<file path="src/rtl/calc_pkg.sv">
// ---------------------------------------------------------------------------
// calc_pkg
//
// Shared definitions for the calculator's multiplier datapath.
//
// Contents:
//   DEFAULT_WIDTH - operand width of the 4x4 multiplier path
//   IDX_W         - width of the partial-product index counter
//   state_t       - sequencing states of the partial-product accumulator
//   weighted_pp   - zero-extends a partial product and shifts it into place
// ---------------------------------------------------------------------------
package calc_pkg;

    localparam int DEFAULT_WIDTH = 4;

    // Index counter width; a single-bit counter is kept for WIDTH=1
    // so the index never collapses to a zero-width vector.
    localparam int IDX_W = (DEFAULT_WIDTH > 1) ? $clog2(DEFAULT_WIDTH) : 1;

    typedef enum logic [1:0] {
        IDLE  = 2'd0,
        ACCUM = 2'd1,
        DONE  = 2'd2
    } state_t;

    // Places a WIDTH-bit partial product at its binary weight inside a
    // 2*WIDTH-bit word.  Shifts beyond the word are impossible because
    // shamt never exceeds WIDTH-1.
    function automatic logic [2*DEFAULT_WIDTH-1:0] weighted_pp(
        input logic [DEFAULT_WIDTH-1:0] pp,
        input logic [IDX_W-1:0]         shamt
    );
        logic [2*DEFAULT_WIDTH-1:0] ext;
        ext = {{DEFAULT_WIDTH{1'b0}}, pp};
        return ext << shamt;
    endfunction

endpackage

</file>
<file path="src/rtl/pp_shift_add.sv">
// ---------------------------------------------------------------------------
// pp_shift_add
//
// Combinational shift-and-add step of the partial-product summer:
//     acc_out = acc_in + (zero-extend(pp) << shamt)
//
// Ports:
//   acc_in  in   2*WIDTH  running sum before this step
//   pp      in   WIDTH    partial product to add
//   shamt   in   SHW      binary weight (shift amount) of pp
//   acc_out out  2*WIDTH  running sum after this step
//
// The sum is never wider than 2*WIDTH bits because the largest possible
// total of all partial products is (2^WIDTH-1)^2, so the carry is dropped.
// ---------------------------------------------------------------------------
module pp_shift_add #(
    parameter int WIDTH = 4,
    parameter int SHW   = 2
) (
    input  logic [2*WIDTH-1:0] acc_in,
    input  logic [WIDTH-1:0]   pp,
    input  logic [SHW-1:0]     shamt,
    output logic [2*WIDTH-1:0] acc_out
);

    logic [2*WIDTH-1:0] pp_ext;
    logic [2*WIDTH-1:0] pp_shifted;

    // Zero-extend first so the shift cannot lose the upper bits of pp.
    always_comb begin
        pp_ext     = {{WIDTH{1'b0}}, pp};
        pp_shifted = pp_ext << shamt;
        acc_out    = acc_in + pp_shifted;
    end

endmodule

</file>
<file path="src/rtl/pp_accumulator.sv">
// ---------------------------------------------------------------------------
// pp_accumulator
//
// Sequential partial-product summer for the calculator's 4x4 multiplier.
// Accepts the four partial products from the AND array (ppN = a & b[N]),
// adds one per clock at weight 2^N, and presents the 2*WIDTH-bit product
// through a valid/ready handshake.
//
// Ports:
//   clk        in   1        system clock, rising edge
//   rst        in   1        synchronous active-high reset
//   in_valid   in   1        pp0..pp3 hold a valid set
//   in_ready   out  1        block can accept a new set (IDLE only)
//   pp0..pp3   in   WIDTH    partial products, weights 2^0..2^3
//   out_valid  out  1        product holds the final result (DONE)
//   out_ready  in   1        downstream accepts the product
//   product    out  2*WIDTH  accumulated product
//   busy       out  1        high in ACCUM or DONE
//
// Timing: a set accepted at edge E0 is summed on edges E0+1..E0+WIDTH and
// out_valid rises after E0+WIDTH.  All outputs are registers or decoded
// from the state register; nothing flows combinationally from inputs.
// ---------------------------------------------------------------------------
module pp_accumulator
    import calc_pkg::*;
#(
    parameter int WIDTH = DEFAULT_WIDTH
) (
    input  logic               clk,
    input  logic               rst,
    input  logic               in_valid,
    output logic               in_ready,
    input  logic [WIDTH-1:0]   pp0,
    input  logic [WIDTH-1:0]   pp1,
    input  logic [WIDTH-1:0]   pp2,
    input  logic [WIDTH-1:0]   pp3,
    output logic               out_valid,
    input  logic               out_ready,
    output logic [2*WIDTH-1:0] product,
    output logic               busy
);

    localparam int CNT_W  = (WIDTH > 1) ? $clog2(WIDTH) : 1;
    localparam int NUM_PP = 4;

    localparam logic [CNT_W-1:0] LAST_IDX = CNT_W'(WIDTH - 1);

    state_t             state;
    logic [CNT_W-1:0]   idx;
    logic [2*WIDTH-1:0] acc;
    logic [2*WIDTH-1:0] acc_sum;
    logic [2*WIDTH-1:0] product_q;
    logic [WIDTH-1:0]   pp_q [NUM_PP];
    logic [WIDTH-1:0]   pp_sel;

    // The captured copy is what gets summed, so upstream may change
    // pp0..pp3 freely once the set has been accepted.
    always_comb begin
        pp_sel = pp_q[idx];
    end

    pp_shift_add #(
        .WIDTH (WIDTH),
        .SHW   (CNT_W)
    ) u_shift_add (
        .acc_in  (acc),
        .pp      (pp_sel),
        .shamt   (idx),
        .acc_out (acc_sum)
    );

    // Sequencer, index counter and datapath registers.  The product is
    // held in its own register, loaded only by the final add, so partial
    // sums are never visible and IDLE keeps showing the last result.
    always_ff @(posedge clk) begin
        if (rst) begin
            state     <= IDLE;
            idx       <= '0;
            acc       <= '0;
            product_q <= '0;
            for (int i = 0; i < NUM_PP; i++) begin
                pp_q[i] <= '0;
            end
        end else begin
            case (state)
                IDLE: begin
                    if (in_valid) begin
                        pp_q[0] <= pp0;
                        pp_q[1] <= pp1;
                        pp_q[2] <= pp2;
                        pp_q[3] <= pp3;
                        acc     <= '0;
                        idx     <= '0;
                        state   <= ACCUM;
                    end
                end
                ACCUM: begin
                    acc <= acc_sum;
                    if (idx == LAST_IDX) begin
                        product_q <= acc_sum;
                        idx       <= '0;
                        state     <= DONE;
                    end else begin
                        idx <= idx + CNT_W'(1);
                    end
                end
                DONE: begin
                    if (out_ready) begin
                        state <= IDLE;
                    end
                end
                default: begin
                    state <= IDLE;
                end
            endcase
        end
    end

    // Handshake outputs are pure state decodes.
    always_comb begin
        in_ready  = (state == IDLE);
        out_valid = (state == DONE);
        busy      = (state == ACCUM) || (state == DONE);
        product   = product_q;
    end

endmodule

</file>
<file path="config.mk">
export PLATFORM = asap7
export DESIGN_NAME = pp_accumulator
export DESIGN_NICKNAME = d
export VERILOG_FILES = /design/src/rtl/calc_pkg.sv /design/src/rtl/pp_shift_add.sv /design/src/rtl/pp_accumulator.sv
export SDC_FILE = /design/constraint.sdc
export NUM_CORES = 1
export LEC_CHECK = 0
export BUFFER_PORTS_ARGS = -buffer_cell BUFx4_ASAP7_75t_R
export CORE_MARGIN = 2
export CORE_UTILIZATION = 59
export CORNER = WC
export CTS_BUF_LIST = BUFx4_ASAP7_75t_R BUFx8_ASAP7_75t_R BUFx16f_ASAP7_75t_R
export DETAILED_ROUTE_END_ITERATION = 6
export GPL_ROUTABILITY_DRIVEN = 0
export PLACE_DENSITY_LB_ADDON = 0.15
export RECOVER_POWER = 25
export SYNTH_ARGS = -nofsm -noshare
export SYNTH_HDL_FRONTEND = slang
export SYNTH_HIERARCHICAL = 1
export SYNTH_MINIMUM_KEEP_SIZE = 0
export SYNTH_SLANG_ARGS = --single-unit
export TNS_END_PERCENT = 20
</file>
<file path="constraint.sdc">
# times in ps, capacitances in fF
create_clock -name clk -period 853 [get_ports clk]
set_clock_uncertainty 10 [all_clocks]
set_input_delay 213.25 -clock clk [delete_from_list [all_inputs] [get_ports clk]]
set_output_delay 213.25 -clock clk [all_outputs]
set_load 2 [all_outputs]
</file>
==> summary.txt <==
Clocking
  – Clock Latency Late Sink: 81 ps
  – TritonCTS clock tree: done
  – Hold buffers post-CTS: 0
  – Depth of the CTS H-tree: 2
  – CTS root buffer: BUFx4
  – Clock Path Buffers: 2
  – Number of CTS-inserted buffers: 5
  – Clk slew on worst S/H paths: 34 ps
  – # clock sinks: 38
  – Post-CTS Resized: 0
  – Postcts setup bufs: 0

STA
  – Tcrit/Tclk final: 0.9179
  – RSZ-0062 raised after global routing: false
  – Maximum clock frequency: 1.277 GHz
  – Post-Route Setup TNS: 0 ps
  – Min Tclk post-route: 783.0 ps
  – Setup Viol. Count Final: 0
  – Slew Viols, Final: 0
  – Number of failing hold endpoints at the final stage: 0
  – Relative slew slack: 0.3120
  – Slew @ Worst Pin: 220.2 ps

Place
  – Post-placement cell area: 36.09 µm²
  – Dpl hpwl: 406.2 µm
  – I/O Buffers: 30

Layout
  – Area grow syn2layout: 7.344%
  – FF/Latch Area: 11.08 µm²
  – Util after Layout: 0.6690
  – Ratio of cells with drive above 1 in the final layout: 0.3803
  – Filler Cells Inserted: 293
  – Antenna cells: 0
  – Multi-input logic area: 17.83 µm²
  – Layout Nets: 304
  – Finished layout cell area: 36.87 µm²

Global route
  – Vias in the first global route: 1983
  – Largest net degree at the start of global routing: 23
  – Global-route congestion overflow total: 0
  – First-pass GRT wire length: 873 µm
  – Total GRT Usage: 0.04807

Yosys
  – YS warnings: 33
  – Netlist cell types: 37
  – Post-Syn Area: 34.35 µm²
  – Asr flop ratio synth: 0
  – Post-synthesis register bit count: 38
  – Mean post-synth cell area: 0.1277 µm²
  – Ys flop type: DFFHQNx1
  – Seq/Total Area, Yosys: 0.3226
  – Syn_nets: 290
  – Synthesized netlist cell count: 269

Critical path
  – Critical Path Fanout Max: 10
  – CP Capture Type: flop
  – CP arrival: 834 ps
  – Crit Reg-Reg Endpoint: acc[6]
  – Worst R2R Path Depth: 16
  – CP Launch Type: flop
  – FF-to-FF setup slack: 70 ps
  – Crit Path Category: flop to flop
  – Crit path required time: 904 ps

Die
  – Std-Cell Rows: 27
  – Core Footprint: 55.11 µm²
  – Die Footprint: 135.3 µm²
  – Chip Height: 11.63 µm
  – Die X: 11.63 µm
  – Number of top-level pins: 31
  – Starting Density: 0.6233

Status
  – Status: completed

Worst hold path
  – Hold path endpoint: pp_q[0][3]
  – Min-Delay Path Depth: 2
  – Worst hold start: pp_q[0][3]
  – Worst Hold Class: flop to flop

Power
  – Leakage: 0.4934 µW
  – VDD IR max: 618.5 µV
  – Power per cell area: 2386 nW/µm²

Routing
  – Drt wl/cell: 1.515 µm
  – Initial DRC Count: 82
  – Via/cell ratio: 6.453
  – DR DRC count: 0
  – Routed Antenna Nets: 0
  – Routed vias: 2181
  – Final WL: 512 µm
  – First-pass detailed-route iteration total: 2

Job
  – Max Cap Violations: 0
[placed cells by master (no fill, tap or decap)]
cell type,synthesis,final
INVx1,51,51
DFFHQNx1,38,38
BUFx4,0,37
AND2x2,21,21
AO21x1,18,18
OA211x2,16,16
AO22x1,16,16
NAND2x1,12,12
AND3x1,10,10
OAI22x1,9,9
XOR2x2,7,7
NOR2x1,5,5
AOI21x1,4,4
OA21x2,3,3
OR3x1,3,3
MAJx2,3,3
AO211x2,3,3
OR2x2,3,3
XNOR2x2,3,3
INVx3,1,2
OAI21x1,2,2
BUFx2,11,2
AO32x1,2,2
AOI211x1,2,2
OA221x2,2,2
NAND2x2,1,1
OR4x1,1,1
INVx4,1,1
OA31x2,1,1
AND4x2,1,1
AO221x1,1,1
XOR2x1,1,1
AO221x2,1,1
AO31x2,1,1
FAx1,1,1
[routing by layer]
layer / GRT usage / share of wire / wire length (µm)
M2: 0.1015 / 0.42 / 215
M3: 0.08885 / 0.45 / 231
M4: 0.02612 / 0.092 / 47
M5: 0.01929 / 0.033 / 17
M6: 0 / 0 / 0
M7: 0 / 0 / 0
[where the power goes]
part	total, µW	internal, µW	switching, µW
sequential	45.3	43.8	1.40
clock	25.3	11.9	13.4
combinational	17.4	8.42	8.57
[critical path, stage by stage (launching register included)]
cell and delay (ps):
DFFHQNx1 115, BUFx2 69, AO21x1 40, AO21x1 47
AND2x2 45, AO21x1 34, AND2x2 34, FAx1 47
INVx1 37, AO221x2 58, OA221x2 39, AO21x1 41
AO31x2 33, XNOR2x2 44, INVx1 14, OAI22x1 17
AND2x2 36
[kinds of logic (layout without fill, tap and decap cells)]
kind of cell	after synthesis	after routing	synth area share
compound gates	81	81	0.3018
xor+xnor	11	11	0.05178
fa+ha+maj	4	4	0.01740
buf+inv	78	93	0.1583
flops	38	38	0.3226
simple gates	57	57	0.1481
[area by class of cell]
cell class,instances,area share
clock buffers,7,0.01938
clock inverters,1,0.001977
well taps,54,0.04270
repair buffers,32,0.08699
flip-flops and latches,38,0.3005
inverters,53,0.06485
multi-input cells,153,0.4836
[registers in the layout, indices dropped and copies added (netlist names), named ones only]
| signal | flops |
|---|---|
| acc | 8 |
| product | 8 |
| pp_q | 16 |
| idx | 2 |
| state | 2 |
[worst max path at each step]
stage | start | to
2_1_floorplan | flop | acc[6]
3_3_place_gp | flop | acc[6]
3_5_place_dp | flop | acc[6]
4_1_cts | flop | acc[6]
5_1_grt | flop | acc[6]
6_report | flop | acc[6]
[Yosys cell counts (all sizes together) (4+ instances only)]
library cell  instances  share of area
AND2                 21          0.053
AND3                 10          0.025
AO21                 18          0.046
AO22                 16          0.061
AOI21                 4          0.014
BUF                  25          0.089
DFFHQN               38           0.32
INV                  53          0.070
NAND2                13          0.035
NOR2                  5          0.013
OA211                16          0.054
OAI22                 9          0.038
XOR2                  8          0.038
[per-stage QoR]
stage,hold WS (ps),power (µW),setup slack (ps),instances
2_1_floorplan,85.53,62.15,85.21,269
3_3_place_gp,88.18,64.07,81.03,330
3_5_place_dp,88.55,64.22,73.23,330
4_1_cts,89.87,88.05,71.64,338
5_1_grt,91.59,90.42,39.79,338
6_report,90.18,87.96,70.04,338
Note: power is estimated with default switching activity, not from simulation.
